[src/rtl/tcpc_pkg.sv]
// Shared definitions for the TCPC I2C slave front end: bus/register widths
// and the transaction FSM state encoding.
package tcpc_pkg;

  localparam int I2C_ADDR_W = 7;
  localparam int REG_ADDR_W = 8;

  typedef enum logic [3:0] {
    ST_IDLE,
    ST_DEV_ADDR,
    ST_DEV_ACK,
    ST_PTR,
    ST_PTR_ACK,
    ST_WDATA,
    ST_WDATA_ACK,
    ST_RFETCH,
    ST_RSHIFT,
    ST_RMACK,
    ST_IGNORE
  } state_t;

endpackage

[src/rtl/i2c_sync_edge.sv]
// Two-flop synchroniser for SCL/SDA plus a delayed copy, giving SCL edge
// strobes and START/STOP detection in the CLK domain.
module i2c_sync_edge (
  input  logic i_clk,
  input  logic i_rst,
  input  logic i_scl,
  input  logic i_sda,
  output logic o_sda,
  output logic o_scl_rise,
  output logic o_scl_fall,
  output logic o_start,
  output logic o_stop
);

  // [0] first sync flop, [1] synchronised value, [2] previous synchronised value
  logic [2:0] r_scl_pipe;
  logic [2:0] r_sda_pipe;

  // Idle bus is high, so reset to 1 to avoid a false edge after reset
  always_ff @(posedge i_clk or posedge i_rst) begin
    if (i_rst) begin
      r_scl_pipe <= '1;
      r_sda_pipe <= '1;
    end else begin
      r_scl_pipe <= {r_scl_pipe[1:0], i_scl};
      r_sda_pipe <= {r_sda_pipe[1:0], i_sda};
    end
  end

  assign o_sda      = r_sda_pipe[1];
  assign o_scl_rise = r_scl_pipe[1] & ~r_scl_pipe[2];
  assign o_scl_fall = ~r_scl_pipe[1] & r_scl_pipe[2];
  assign o_start    = r_scl_pipe[1] & r_scl_pipe[2] & r_sda_pipe[2] & ~r_sda_pipe[1];
  assign o_stop     = r_scl_pipe[1] & r_scl_pipe[2] & ~r_sda_pipe[2] & r_sda_pipe[1];

endmodule

[src/rtl/tcpc_i2c_slave.sv]
// I2C slave front end for the TCPC register file: turns bus transactions into
// single-byte register accesses with an auto-incrementing register pointer.
module tcpc_i2c_slave
  import tcpc_pkg::*;
#(
  parameter logic [I2C_ADDR_W-1:0] SLAVE_ADDR  = 7'h50,
  parameter int                    ACK_TIMEOUT = 4
) (
  input  logic                  i_clk,
  input  logic                  i_rst,
  input  logic                  i_scl,
  input  logic                  i_sda,
  output logic                  o_sda_oe,
  output logic                  o_request,
  output logic                  o_rnw,
  output logic [REG_ADDR_W-1:0] o_addr,
  output logic [7:0]            o_wr_data,
  input  logic [7:0]            i_rd_data,
  input  logic                  i_ack,
  output logic                  o_busy,
  output logic                  o_err_miss
);

  localparam int TMO_W = (ACK_TIMEOUT < 2) ? 1 : $clog2(ACK_TIMEOUT);

  logic w_sda, w_scl_rise, w_scl_fall, w_start, w_stop;

  i2c_sync_edge u_sync (
    .i_clk      (i_clk),
    .i_rst      (i_rst),
    .i_scl      (i_scl),
    .i_sda      (i_sda),
    .o_sda      (w_sda),
    .o_scl_rise (w_scl_rise),
    .o_scl_fall (w_scl_fall),
    .o_start    (w_start),
    .o_stop     (w_stop)
  );

  state_t                  r_state, w_state_next;
  logic [2:0]              r_bit_cnt, w_bit_cnt_next;
  logic [7:0]              r_shift, w_shift_next;
  logic [REG_ADDR_W-1:0]   r_ptr, w_ptr_next;
  logic                    r_sda_oe, w_sda_oe_next;
  logic                    r_mack, w_mack_next;
  logic                    r_rd_mode, w_rd_mode_next;
  logic                    r_request, r_rnw, r_pend, r_err_miss;
  logic [REG_ADDR_W-1:0]   r_addr;
  logic [7:0]              r_wr_data;
  logic [TMO_W-1:0]        r_tmo_cnt;
  logic                    w_issue, w_issue_rnw, w_ack_ok, w_tmo, w_done;
  logic [7:0]              w_byte, w_rdata;

  assign w_byte   = {r_shift[6:0], w_sda};
  assign w_ack_ok = r_pend & i_ack;
  assign w_tmo    = r_pend & ~i_ack & (r_tmo_cnt == TMO_W'(ACK_TIMEOUT - 1));
  assign w_done   = w_ack_ok | w_tmo;
  // A missed read returns zero to the bus master
  assign w_rdata  = w_ack_ok ? i_rd_data : 8'h00;

  always_comb begin
    w_state_next   = r_state;
    w_bit_cnt_next = r_bit_cnt;
    w_shift_next   = r_shift;
    w_ptr_next     = r_ptr;
    w_sda_oe_next  = r_sda_oe;
    w_mack_next    = r_mack;
    w_rd_mode_next = r_rd_mode;
    w_issue        = 1'b0;
    w_issue_rnw    = 1'b0;
    if (w_start) begin
      w_state_next   = ST_DEV_ADDR;
      w_bit_cnt_next = 3'd0;
      w_sda_oe_next  = 1'b0;
    end else if (w_stop) begin
      w_state_next  = ST_IDLE;
      w_sda_oe_next = 1'b0;
    end else begin
      case (r_state)
        ST_DEV_ADDR, ST_PTR, ST_WDATA: begin
          if (w_scl_rise) begin
            w_shift_next   = w_byte;
            w_bit_cnt_next = r_bit_cnt + 3'd1;
            if (r_bit_cnt == 3'd7) begin
              if (r_state == ST_DEV_ADDR) begin
                w_rd_mode_next = w_byte[0];
                w_state_next   = (w_byte[7:1] == SLAVE_ADDR) ? ST_DEV_ACK : ST_IGNORE;
              end else if (r_state == ST_PTR) begin
                w_ptr_next   = w_byte;
                w_state_next = ST_PTR_ACK;
              end else begin
                w_issue      = 1'b1;
                w_ptr_next   = r_ptr + 1'b1;
                w_state_next = ST_WDATA_ACK;
              end
            end
          end
        end
        // First SCL fall drives the ACK, the next one ends the ACK clock
        ST_DEV_ACK, ST_PTR_ACK, ST_WDATA_ACK: begin
          if (w_scl_fall) begin
            if (!r_sda_oe) begin
              w_sda_oe_next = 1'b1;
            end else begin
              w_sda_oe_next  = 1'b0;
              w_bit_cnt_next = 3'd0;
              if (r_state != ST_DEV_ACK) begin
                w_state_next = ST_WDATA;
              end else if (r_rd_mode) begin
                w_issue      = 1'b1;
                w_issue_rnw  = 1'b1;
                w_state_next = ST_RFETCH;
              end else begin
                w_state_next = ST_PTR;
              end
            end
          end
        end
        ST_RFETCH: begin
          if (w_done) begin
            w_shift_next   = w_rdata;
            w_sda_oe_next  = ~w_rdata[7];
            w_ptr_next     = r_ptr + 1'b1;
            w_bit_cnt_next = 3'd0;
            w_state_next   = ST_RSHIFT;
          end
        end
        ST_RSHIFT: begin
          if (w_scl_fall) begin
            if (r_bit_cnt == 3'd7) begin
              w_sda_oe_next = 1'b0;
              w_state_next  = ST_RMACK;
            end else begin
              w_shift_next   = {r_shift[6:0], 1'b0};
              w_sda_oe_next  = ~r_shift[6];
              w_bit_cnt_next = r_bit_cnt + 3'd1;
            end
          end
        end
        ST_RMACK: begin
          if (w_scl_rise) begin
            w_mack_next = ~w_sda;
          end else if (w_scl_fall) begin
            if (r_mack) begin
              w_issue      = 1'b1;
              w_issue_rnw  = 1'b1;
              w_state_next = ST_RFETCH;
            end else begin
              w_state_next = ST_IGNORE;
            end
          end
        end
        default: ;
      endcase
    end
  end

  always_ff @(posedge i_clk or posedge i_rst) begin
    if (i_rst) begin
      r_state    <= ST_IDLE;
      r_bit_cnt  <= 3'd0;
      r_shift    <= 8'h00;
      r_ptr      <= '0;
      r_sda_oe   <= 1'b0;
      r_mack     <= 1'b0;
      r_rd_mode  <= 1'b0;
      r_request  <= 1'b0;
      r_rnw      <= 1'b0;
      r_addr     <= '0;
      r_wr_data  <= 8'h00;
      r_pend     <= 1'b0;
      r_tmo_cnt  <= '0;
      r_err_miss <= 1'b0;
    end else begin
      r_state    <= w_state_next;
      r_bit_cnt  <= w_bit_cnt_next;
      r_shift    <= w_shift_next;
      r_ptr      <= w_ptr_next;
      r_sda_oe   <= w_sda_oe_next;
      r_mack     <= w_mack_next;
      r_rd_mode  <= w_rd_mode_next;
      r_request  <= w_issue;
      r_err_miss <= w_tmo;
      if (w_issue) begin
        r_rnw  <= w_issue_rnw;
        r_addr <= r_ptr;
        if (!w_issue_rnw) r_wr_data <= w_byte;
      end
      if (w_issue) begin
        r_pend    <= 1'b1;
        r_tmo_cnt <= '0;
      end else if (w_done) begin
        r_pend <= 1'b0;
      end else if (r_pend) begin
        r_tmo_cnt <= r_tmo_cnt + 1'b1;
      end
    end
  end

  assign o_sda_oe   = r_sda_oe;
  assign o_request  = r_request;
  assign o_rnw      = r_rnw;
  assign o_addr     = r_addr;
  assign o_wr_data  = r_wr_data;
  assign o_busy     = (r_state != ST_IDLE);
  assign o_err_miss = r_err_miss;

endmodule

[config.mk]
export PLATFORM = ihp-sg13g2
export DESIGN_NAME = tcpc_i2c_slave
export DESIGN_NICKNAME = d
export VERILOG_FILES = /design/src/rtl/tcpc_pkg.sv /design/src/rtl/i2c_sync_edge.sv /design/src/rtl/tcpc_i2c_slave.sv
export SDC_FILE = /design/constraint.sdc
export NUM_CORES = 1
export LEC_CHECK = 0
export ABC_CLOCK_PERIOD_IN_PS = 1900
export BUFFER_PORTS_ARGS = -buffer_cell sg13g2_buf_2
export CAP_MARGIN = 5
export CORE_MARGIN = 22
export CORE_UTILIZATION = 51
export CTS_CLUSTER_DIAMETER = 120
export CTS_CLUSTER_SIZE = 8
export DETAILED_ROUTE_END_ITERATION = 10
export MAX_ROUTING_LAYER = Metal4
export PLACE_DENSITY_LB_ADDON = 0.1
export SYNTH_ARGS = -nofsm -noshare
export SYNTH_HDL_FRONTEND = slang
export SYNTH_SLANG_ARGS = --single-unit
[constraint.sdc]
create_clock -name i_clk -period 1.9 [get_ports i_clk]
set_input_delay 0.38 -clock i_clk [delete_from_list [all_inputs] [get_ports i_clk]]
set_output_delay 0.38 -clock i_clk [all_outputs]
set_load 0.03 [all_outputs]
==> out/metrics.csv, run 1 <==
stage,metric,value,unit
outcome,outcome,"complete, no violations",
min_path,hold endpoint,u_sync.r_sda_pipe[1]$_DFF_PP1_,
timing,final worst-path cycle share,0.837,
timing,RSZ-0062 raised after global routing,false,
setup_path,worst-path cell chain,nand3_1 > nor2_2 > and4_1 > nand2b_1 > buf_2 > mux2_1,
timing,max-fanout violation count,0,
clock_network,insertion delay to the later sink of the worst-skew pair,0.24,ns
setup_path,Startpoint Class,register,
placement,Final GP Congestion,0.616,
timing,slew margin rel.,0.846,
logic_synthesis,Yosys Warn Count,1,
routing,WL Metal3,4.31,mm
clock_network,hold buffer count at CTS,0,
logic_synthesis,Mean Syn Cell Area,17.1,sq um
routing,post-route ant nets,0,
final_layout,share of cells above drive strength 1,0.144,
setup_path,number of buffers and inverters on the critical path,1,
grt,largest net degree at the start of global routing,9,
floorplanning,Site Rows,26,
setup_path,CP max stage cell,and4_1,
setup_path,Reg2Reg Depth,6,
routing,initial DRC count,119,
routing,drt pass-1 iters,4,
power,power per cell area,685,mW/mm^2
clock_network,Worst-path clk slew,0.05,ns
timing,Max Slew Vio Count,0,
logic_synthesis,post-synthesis cell type count,29,
routing,WL/cell,26.8,um
grt,Global Route Usage Sum,0.0902,
setup_path,CP arrival,1.71,ns
clock_network,CTS buffer count,9,
min_path,HP Class,reg2reg,
final_layout,Final Cell Area,0.00549,sq mm
final_layout,post-route insts no fill,347,
final_layout,area delta synth->final,8.65,%
floorplanning,Die Y,144,um
floorplanning,die area,0.0206,sq mm
logic_synthesis,"Net Count, Synth",308,
floorplanning,num ports,34,
routing,vias,2307,
flow_run,total of max-cap violations,0,
clock_network,cell at the root of the clock tree,buf_4,
floorplanning,n_taps,0,
setup_path,CP peak stage delay,0.28,ns
routing,Metal4 wire length,316,um
floorplanning,Core Region,0.00977,sq mm
timing,Final Hold Fails,0,
routing,wire length on Metal2,4.67,mm
clock_network,clock buffer depth,2,
clock_network,setup bufs post-CTS,0,
clock_network,clk sink count,53,
setup_path,Setup CP Type,reg2reg,
setup_path,Worst R2R Start,r_bit_cnt[0]$_DFFE_PP0P_,
setup_path,crit-path leading delay family,simple AND/OR/NAND/NOR gates,
timing,Worst Clk Skew,0.0141,ns
logic_synthesis,"Seq/Total Area, Yosys",0.514,
setup_path,worst r2r dst,o_addr[6]$_DFFE_PP0P_,
grt,first-pass GRT wire length,14.7,mm
setup_path,Reg2Reg Setup Slack,0.31,ns
power,Tot Pwr,3.76,mW
grt,number of global-route vias before repair,2358,
routing,vias per inst,6.65,
setup_path,WP data required,2.02,ns
placement,dpl hpwl,7.03,mm
floorplanning,Die W,144,um
timing,worst slew pin tran,0.387,ns
setup_path,CP max FO,8,
routing,DRC viols,0,
timing,setup ws final,0.310,ns
clock_network,post-CTS sizing,0,
clock_network,H-tree depth,3,
power,Static Leak,293,nW
timing,Achievable Freq,629,MHz
timing,Setup TNS Final,0,ns
setup_path,Worst setup EP type,register,
timing,minimum clock period,1.59,ns
min_path,Hold Path Cell Cnt,0,
placement,post-placement setup slack,0.296,ns
min_path,worst hold start,u_sync.r_sda_pipe[0]$_DFF_PP1_,
placement,I/O Buffers,33,
grt,global route overflow,0,
routing,final wirelength,9.29,mm
logic_synthesis,post-synthesis cell area,0.00505,sq mm
logic_synthesis,Synth Instances,295,
final_layout,final net count,359,
logic_synthesis,Synth Register Bits,53,
final_layout,antenna cells,0,
grt,initial antenna violation count,0,
power,Worst VDD drop,5540,uV
placement,placed instance count,335,
clock_network,CTS tree,built,
timing,final setup violation count,0,
floorplanning,Initial Util,0.517,
placement,Placed Area,0.00534,sq mm
cell type report:
cell class	instances	area, sq um
clock buffers	9	131
multi-input cells	211	2190
flip-flops and latches	53	2600
inverters	15	81.6
repair buffers	56	474
fillers	537	4270
clock inverters	3	16.3
cell usage in the layout, fill, tap and decap left out, types with 5 or more instances in the layout:
cell	count
a22oi_1	12
nand2_1	20
a21o_1	11
nor3_1	5
or2_1	5
inv_1	18
dfrbpq_1	53
a21oi_1	15
buf_4	9
and2_1	8
buf_1	19
mux2_1	19
nor2_1	22
nor2b_1	9
o21ai_1	35
nand3_1	12
a221oi_1	8
nand2b_1	9
buf_2	37
synthesized netlist by cell type, drive strengths merged:
library cell / n / area share
a21o: 11 / 0.028
a21oi: 16 / 0.030
a221oi: 8 / 0.023
a22oi: 12 / 0.026
and2: 8 / 0.014
and3: 4 / 0.010
and4: 2 / 0.0057
buf: 16 / 0.036
dfrbpq: 53 / 0.51
inv: 15 / 0.016
mux2: 19 / 0.068
nand2: 20 / 0.029
nand2b: 9 / 0.016
nand3: 12 / 0.022
nand3b: 3 / 0.0075
nand4: 4 / 0.0086
nor2: 24 / 0.036
nor2b: 9 / 0.016
nor3: 5 / 0.0090
nor4: 4 / 0.011
o21ai: 35 / 0.063
or2: 5 / 0.0090
xnor2: 1 / 0.0029
kinds of logic (layout without fill, tap and decap cells):
family / Yosys count / in the layout / share of synthesized area
AO/OA/AOI/OAI: 82 / 82 / 0.169
AND/OR/NAND/NOR: 109 / 109 / 0.194
flip-flops: 53 / 53 / 0.514
multiplexers: 19 / 19 / 0.0682
buffers and inverters: 31 / 83 / 0.0524
XOR/XNOR: 1 / 1 / 0.00287
metrics by stage:
step / util / hold WS [ns]
finish: 0.562 / 0.197
CTS: 0.562 / 0.200
floorplan: - / 0.184
global route: 0.562 / 0.204
detailed placement: 0.547 / 0.188
global placement: 0.547 / 0.185
how the worst max path moves through the flow:
| stage | start | endpoint | slack [ns] | depth (start not counted) |
|---|---|---|---|---|
| 3_3_place_gp | r_bit_cnt[0]$_DFFE_PP0P_ | o_addr[0]$_DFFE_PP0P_ | 0.25 | 6 |
| 4_1_cts | r_bit_cnt[0]$_DFFE_PP0P_ | o_addr[6]$_DFFE_PP0P_ | 0.28 | 6 |
| 3_5_place_dp | r_bit_cnt[0]$_DFFE_PP0P_ | o_addr[6]$_DFFE_PP0P_ | 0.30 | 6 |
| 2_1_floorplan | i_rst | o_addr[0]$_DFFE_PP0P_ | 0.38 | 1 |
| 6_report | r_bit_cnt[0]$_DFFE_PP0P_ | o_addr[6]$_DFFE_PP0P_ | 0.31 | 6 |
| 5_1_grt | r_bit_cnt[0]$_DFFE_PP0P_ | o_addr[6]$_DFFE_PP0P_ | 0.18 | 6 |
power breakdown:
part,internal (mW),switching (mW),total (mW)
logic,0.502,0.694,1.20
clock network,0.180,0.245,0.425
registers,1.94,0.203,2.14
layer usage:
layer | vias to the layer above | part of all wire | track usage
Metal2 | 1069 | 0.50 | 0.162
Metal5 | - | 0 | -
Metal1 | 1189 | - | -
Metal3 | 49 | 0.46 | 0.104
Metal4 | 0 | 0.034 | 0
registers in the layout, indices dropped and copies added (netlist names), 2 cells and up:
| register | flops |
|---|---|
| u_sync.r_scl_pipe | 3 |
| r_state | 4 |
| o_wr_data | 8 |
| r_shift | 7 |
| u_sync.r_sda_pipe | 3 |
| r_bit_cnt | 3 |
| r_ptr | 8 |
| o_addr | 8 |
| r_tmo_cnt | 2 |
Power figures use the tool's default switching activity.
==> run 2, diff against run 1 <==
--- a/config.mk
+++ b/config.mk
@@ -5,7 +5,7 @@
 export SDC_FILE = /design/constraint.sdc
 export NUM_CORES = 1
 export LEC_CHECK = 0
-export ABC_CLOCK_PERIOD_IN_PS = 1900
+export ABC_CLOCK_PERIOD_IN_PS = 1500
 export BUFFER_PORTS_ARGS = -buffer_cell sg13g2_buf_2
 export CAP_MARGIN = 5
 export CORE_MARGIN = 22
==> constraint.sdc (replaced) <==
create_clock -name i_clk -period 1.5 [get_ports i_clk]
set_input_delay 0.3 -clock i_clk [delete_from_list [all_inputs] [get_ports i_clk]]
set_output_delay 0.3 -clock i_clk [all_outputs]
set_load 0.03 [all_outputs]
==> out/metrics.csv, run 2 (synthesized netlist as in run 1, its figures left out) <==
stage,metric,value,unit,change
outcome,outcome,"complete, no violations",,unchanged
clock_network,CTS buffer count,9,,unchanged
final_layout,Final Cell Area,0.00568,sq mm,was 0.00549 sq mm
power,Pint,3.39,mW,was 2.62 mW
power,switching pwr,1.49,mW,was 1.14 mW
timing,Max Slew Vio Count,0,,unchanged
final_layout,final net count,377,,was 359
routing,WL Metal3,4.47,mm,was 4.31 mm
floorplanning,die area,0.0206,sq mm,unchanged
setup_path,crit-path leading delay family,buffers and inverters,,was simple AND/OR/NAND/NOR gates
clock_network,clock buffer depth,2,,unchanged
grt,number of global-route vias before repair,2426,,was 2358
setup_path,Setup CP Type,reg2reg,,unchanged
setup_path,CP peak stage delay,0.22,ns,was 0.28 ns
final_layout,"most common cell after layout, fill and taps aside",dfrbpq_1,,unchanged
power,Static Leak,287,nW,was 293 nW
final_layout,area delta synth->final,12.4,%,was 8.65%
routing,vias per inst,6.42,,was 6.65
power,Worst VDD drop,5850,uV,was 5540 uV
grt,initial antenna violation count,0,,unchanged
routing,wire length on Metal2,4.82,mm,was 4.67 mm
timing,worst slew pin tran,0.225,ns,was 0.387 ns
placement,dpl hpwl,7.36,mm,was 7.03 mm
clock_network,hold buffer count at CTS,0,,unchanged
flow_run,total of max-cap violations,0,,unchanged
setup_path,Worst R2R Start,r_state[3]$_DFFE_PP0P_,,was r_bit_cnt[0]$_DFFE_PP0P_
routing,DRC viols,0,,unchanged
setup_path,Setup crit start,r_state[3]$_DFFE_PP0P_,,was r_bit_cnt[0]$_DFFE_PP0P_
setup_path,Worst setup EP type,register,,unchanged
floorplanning,num ports,34,,unchanged
setup_path,Reg2Reg Setup Slack,0.10,ns,was 0.31 ns
setup_path,worst r2r dst,r_bit_cnt[1]$_DFFE_PP0P_,,was o_addr[6]$_DFFE_PP0P_
timing,Setup TNS Final,0,ns,unchanged
clock_network,insertion delay to the later sink of the worst-skew pair,0.23,ns,was 0.24 ns
min_path,HP Class,in2reg,,was reg2reg
floorplanning,Die W,144,um,unchanged
placement,I/O Buffers,33,,unchanged
setup_path,CP max FO,7,,was 8
routing,WL/cell,26.0,um,was 26.8 um
timing,Worst Clk Skew,0.00595,ns,was 0.0141 ns
power,clock power share,0.107,,was 0.113
timing,Final Hold Fails,0,,unchanged
floorplanning,Die Y,144,um,unchanged
routing,post-route ant nets,0,,unchanged
power,Switching Share,0.305,,was 0.304
final_layout,register area,0.00260,sq mm,unchanged
power,Tot Pwr,4.88,mW,was 3.76 mW
final_layout,antenna cells,0,,unchanged
setup_path,critical path depth in cells,9,,was 6
floorplanning,Initial Util,0.517,,unchanged
grt,Global Route Usage Sum,0.0912,,was 0.0902
timing,slew margin rel.,0.910,,was 0.846
setup_path,CP arrival,1.51,ns,was 1.71 ns
power,Comb power frac,0.337,,was 0.318
final_layout,Fillers,511,,was 537
final_layout,footprint of the multi-input gates,0.00220,sq mm,was 0.00219 sq mm
grt,global route overflow,0,,unchanged
power,power per cell area,859,mW/mm^2,was 685 mW/mm^2
setup_path,worst-path cell chain,buf_2 > buf_1 > nand3b_1 > o21ai_1 > buf_1 > nor2_1 > nand4_1 > o21ai_1 > a21o_1,,was nand3_1 > nor2_2 > and4_1 > nand2b_1 > buf_2 > mux2_1
placement,Placed Area,0.00549,sq mm,was 0.00534 sq mm
routing,vias,2345,,was 2307
routing,drt pass-1 iters,4,,unchanged
routing,final wirelength,9.48,mm,was 9.29 mm
timing,final setup violation count,0,,unchanged
floorplanning,Core Region,0.00977,sq mm,unchanged
routing,Metal4 wire length,186,um,was 316 um
timing,minimum clock period,1.40,ns,was 1.59 ns
power,Seq pwr share,0.557,,was 0.569
clock_network,cell at the root of the clock tree,buf_4,,unchanged
placement,Final GP Congestion,0.593,,was 0.616
setup_path,Reg2Reg Depth,9,,was 6
grt,first-pass GRT wire length,15.0,mm,was 14.7 mm
timing,RSZ-0062 raised after global routing,true,,was false
setup_path,CP Capture Point,r_bit_cnt[1]$_DFFE_PP0P_,,was o_addr[6]$_DFFE_PP0P_
timing,Achievable Freq,716,MHz,was 629 MHz
clock_network,clk sink count,53,,unchanged
setup_path,Startpoint Class,register,,unchanged
clock_network,Worst-path clk slew,0.05,ns,about the same
timing,final worst-path cycle share,0.932,,was 0.837
clock_network,H-tree depth,3,,unchanged
clock_network,CTS tree,built,,unchanged
setup_path,WP data required,1.61,ns,was 2.02 ns
setup_path,CP max stage cell,dfrbpq_1,,was and4_1
final_layout,share of cells above drive strength 1,0.159,,was 0.144
timing,max-fanout violation count,0,,unchanged
floorplanning,Site Rows,26,,unchanged
final_layout,most frequent cells in the layout,"53 x dfrbpq_1, 39 x buf_2, 35 x o21ai_1",,"was 53 x dfrbpq_1, 37 x buf_2, 35 x o21ai_1"
floorplanning,n_taps,0,,unchanged
routing,initial DRC count,132,,was 119
setup_path,number of buffers and inverters on the critical path,3,,was 1
grt,largest net degree at the start of global routing,9,,unchanged
run 2: changes by cell type in the layout (fill, tap and decap cells not counted), sizes merged:
| cell | change |
|---|---|
| buf | +18 |
run 2: layout make-up:
cell class	instances	area share
clock inverter	3	0.00288
clock buffer	9	0.0230
timing repair buffer	74	0.114
multi-input combinational	211	0.388
sequential	53	0.457
inverter	15	0.0144
run 2: through the flow:
stage,instances,hold WS [ns],utilization,setup slack [ns]
floorplan,295,0.184,-,0.0642
global placement,349,0.186,0.562,0.106
detailed placement,349,0.186,0.562,0.102
CTS,361,0.160,0.577,0.0884
global route,365,0.143,0.581,-0.00222
finish,365,0.172,0.581,0.103
run 2: worst min-delay path by stage:
stage                     slack (ns)                             end  depth (start not counted)                      startpoint
after floorplan                 0.18  u_sync.r_scl_pipe[1]$_DFF_PP1_                          0  u_sync.r_scl_pipe[0]$_DFF_PP1_
after detailed placement        0.19  u_sync.r_scl_pipe[1]$_DFF_PP1_                          0  u_sync.r_scl_pipe[0]$_DFF_PP1_
after CTS                       0.16  u_sync.r_sda_pipe[0]$_DFF_PP1_                          2                           i_sda
final                           0.17  u_sync.r_sda_pipe[0]$_DFF_PP1_                          2                           i_sda
after global routing            0.14  u_sync.r_sda_pipe[0]$_DFF_PP1_                          2                           i_sda
after global placement          0.19  u_sync.r_scl_pipe[1]$_DFF_PP1_                          0  u_sync.r_scl_pipe[0]$_DFF_PP1_
run 2: timing repair:
action | 4_1_cts | 5_1_grt
setup endpoints to repair | 0 | 10
setup buffers | 0 | 4
gates resized for setup | 0 | 3
run 2: layer usage:
layer | global-route usage | vias to the layer above | share of wire
Metal1 | - | 1233 | -
Metal2 | 0.157 | 1069 | 0.51
Metal3 | 0.110 | 43 | 0.47
Metal4 | 0.000700 | 0 | 0.020
Metal5 | - | - | 0
run 2: power by group through the flow:
stage / sequential [mW] / combinational, mW / clock (mW)
after floorplan: 2.75 / 1.10 / 0
after detailed placement: 2.74 / 1.59 / 0
final: 2.71 / 1.64 / 0.520
after global placement: 2.73 / 1.58 / 0
after global routing: 2.76 / 1.80 / 0.585
after CTS: 2.72 / 1.60 / 0.538
==> run 3, diff against run 2 <==
--- a/config.mk
+++ b/config.mk
@@ -10,6 +10,7 @@
 export CAP_MARGIN = 5
 export CORE_MARGIN = 22
 export CORE_UTILIZATION = 51
+export CTS_BUF_LIST = sg13g2_buf_8
 export CTS_CLUSTER_DIAMETER = 120
 export CTS_CLUSTER_SIZE = 8
 export DETAILED_ROUTE_END_ITERATION = 10
==> out/metrics.csv, run 3 (synthesized netlist as in run 1, its figures left out) <==
stage,metric,value,unit,change
final_layout,final net count,378,,was 377
floorplanning,Core Region,0.00977,sq mm,unchanged
routing,final wirelength,9.52,mm,was 9.48 mm
routing,vias per inst,6.38,,was 6.42
timing,slew margin rel.,0.910,,about the same
setup_path,Reg2Reg Depth,10,,was 9
clock_network,insertion delay to the later sink of the worst-skew pair,0.18,ns,was 0.23 ns
power,Worst VDD drop,5850,uV,about the same
power,power per cell area,894,mW/mm^2,was 859 mW/mm^2
min_path,HP Class,reg2reg,,was in2reg
setup_path,Worst setup EP type,register,,unchanged
timing,worst slew pin tran,0.225,ns,about the same
clock_network,clock buffer depth,2,,unchanged
floorplanning,Die Y,144,um,unchanged
outcome,outcome,"complete, no violations",,unchanged
clock_network,Worst-path clk slew,0.03,ns,was 0.05 ns
routing,vias,2336,,was 2345
floorplanning,Initial Util,0.517,,unchanged
setup_path,Setup CP Type,reg2reg,,unchanged
setup_path,critical path depth in cells,10,,was 9
floorplanning,Site Rows,26,,unchanged
grt,initial antenna violation count,0,,unchanged
power,Static Leak,283,nW,was 287 nW
final_layout,area delta synth->final,14.0,%,was 12.4%
placement,Placed Area,0.00549,sq mm,unchanged
clock_network,CTS tree,built,,unchanged
flow_run,total of max-cap violations,0,,unchanged
grt,first-pass GRT wire length,15.0,mm,about the same
grt,global route overflow,0,,unchanged
timing,RSZ-0062 raised after global routing,false,,was true
timing,Setup TNS Final,0,ns,unchanged
timing,Final Hold Fails,0,,unchanged
grt,largest net degree at the start of global routing,9,,unchanged
routing,DRC viols,0,,unchanged
setup_path,WP data required,1.56,ns,was 1.61 ns
placement,Final GP Congestion,0.593,,unchanged
grt,Global Route Usage Sum,0.0924,,was 0.0912
final_layout,most frequent cells in the layout,"53 x dfrbpq_1, 40 x buf_2, 35 x o21ai_1",,"was 53 x dfrbpq_1, 39 x buf_2, 35 x o21ai_1"
floorplanning,Die W,144,um,unchanged
timing,final worst-path cycle share,0.921,,was 0.932
setup_path,CP max stage cell,dfrbpq_1,,unchanged
timing,max-fanout violation count,0,,unchanged
timing,final setup violation count,0,,unchanged
floorplanning,die area,0.0206,sq mm,unchanged
clock_network,clk sink count,53,,unchanged
clock_network,CTS buffer count,9,,unchanged
min_path,Hold Path Cell Cnt,0,,was 2
timing,minimum clock period,1.38,ns,was 1.40 ns
timing,Worst Clk Skew,0.00226,ns,was 0.00595 ns
final_layout,antenna cells,0,,unchanged
setup_path,CP max FO,7,,unchanged
routing,Metal4 wire length,174,um,was 186 um
setup_path,number of buffers and inverters on the critical path,4,,was 3
final_layout,Fillers,511,,unchanged
routing,initial DRC count,145,,was 132
routing,wire length on Metal2,4.87,mm,was 4.82 mm
routing,uppermost layer routed,Metal4,,unchanged
setup_path,Startpoint Class,register,,unchanged
setup_path,worst-path cell chain,buf_2 > buf_1 > nand3b_1 > o21ai_1 > buf_1 > nor2_1 > nand4_1 > buf_2 > o21ai_1 > a21o_1,,was buf_2 > buf_1 > nand3b_1 > o21ai_1 > buf_1 > nor2_1 > nand4_1 > o21ai_1 > a21o_1
routing,drt pass-1 iters,4,,unchanged
setup_path,CP arrival,1.44,ns,was 1.51 ns
routing,post-route ant nets,0,,unchanged
timing,Max Slew Vio Count,0,,unchanged
floorplanning,n_taps,0,,unchanged
grt,number of global-route vias before repair,2415,,was 2426
timing,Achievable Freq,724,MHz,was 716 MHz
placement,dpl hpwl,7.36,mm,unchanged
setup_path,Reg2Reg Setup Slack,0.12,ns,was 0.10 ns
clock_network,cell at the root of the clock tree,buf_8,,was buf_4
setup_path,crit-path leading delay family,buffers and inverters,,unchanged
routing,WL Metal3,4.47,mm,about the same
final_layout,"most common cell after layout, fill and taps aside",dfrbpq_1,,unchanged
placement,I/O Buffers,33,,unchanged
final_layout,share of cells above drive strength 1,0.158,,was 0.159
setup_path,CP peak stage delay,0.21,ns,was 0.22 ns
clock_network,H-tree depth,3,,unchanged
floorplanning,num ports,34,,unchanged
final_layout,Final Cell Area,0.00576,sq mm,was 0.00568 sq mm
routing,WL/cell,26.0,um,about the same
## run 3: cell count changes in the layout (fill, tap and decap cells not counted)
cell | before | now
buf_2 | 39 | 40
a21oi_2 | 2 | 1
buf_4 | 10 | 1
buf_8 | 2 | 11
a21oi_1 | 14 | 15
## run 3: repair_timing
item / 4_1_cts / 5_1_grt
resized for setup: 0 / 2
hold buffers: 0 / 0
setup buffers: 0 / 5
setup endpoints to repair: 0 / 10
## run 3: routing by layer
layer | global-route usage | up-vias
Metal4 | 0.000700 | 0
Metal1 | - | 1236
Metal2 | 0.162 | 1070
Metal5 | - | -
Metal3 | 0.109 | 30
## run 3: cell type report
cell class                 count  area, sq um  area share
clock buffer                   9          212      0.0368
multi-input combinational    211         2200       0.382
clock inverter                 3         16.3     0.00283
sequential                    53         2600       0.451
inverter                      15         81.6      0.0142
timing repair buffer          75          657       0.114
## run 3: final timing paths
| kind | startpoint | to |
|---|---|---|
| worst min register to register | u_sync.r_scl_pipe[0]$_DFF_PP1_ | u_sync.r_scl_pipe[1]$_DFF_PP1_ |
| worst min-delay path | u_sync.r_scl_pipe[0]$_DFF_PP1_ | u_sync.r_scl_pipe[1]$_DFF_PP1_ |
| worst max register to register | r_state[3]$_DFFE_PP0P_ | r_bit_cnt[1]$_DFFE_PP0P_ |
| worst max-delay path | r_state[3]$_DFFE_PP0P_ | r_bit_cnt[1]$_DFFE_PP0P_ |
| min in group asynchronous | i_rst | u_sync.r_sda_pipe[1]$_DFF_PP1_ |
| max in group asynchronous | i_rst | o_wr_data[3]$_DFFE_PP0P_ |
## run 3: metrics by stage
step	cells	hold slack (ns)	utilization	setup WS [ns]	power [mW]
after floorplan	295	0.184	-	0.0642	3.85
after global placement	349	0.186	0.562	0.106	4.32
after detailed placement	349	0.186	0.562	0.102	4.33
after CTS	361	0.194	0.585	0.0839	5.13
after global routing	366	0.197	0.590	0.0141	5.42
final	366	0.193	0.590	0.119	5.15
## run 3: power breakdown
part	internal, mW	switching [mW]
logic	0.712	0.940
clock network	0.447	0.330
registers	2.47	0.256
## run 3: worst reg2reg max path, stage delays in order (launching register included)
cell and delay [ns]:
dfrbpq_1 0.21, buf_2 0.13, buf_1 0.13, nand3b_1 0.10, o21ai_1 0.08, buf_1 0.12
nor2_1 0.06, nand4_1 0.12, buf_2 0.12, o21ai_1 0.11, a21o_1 0.09
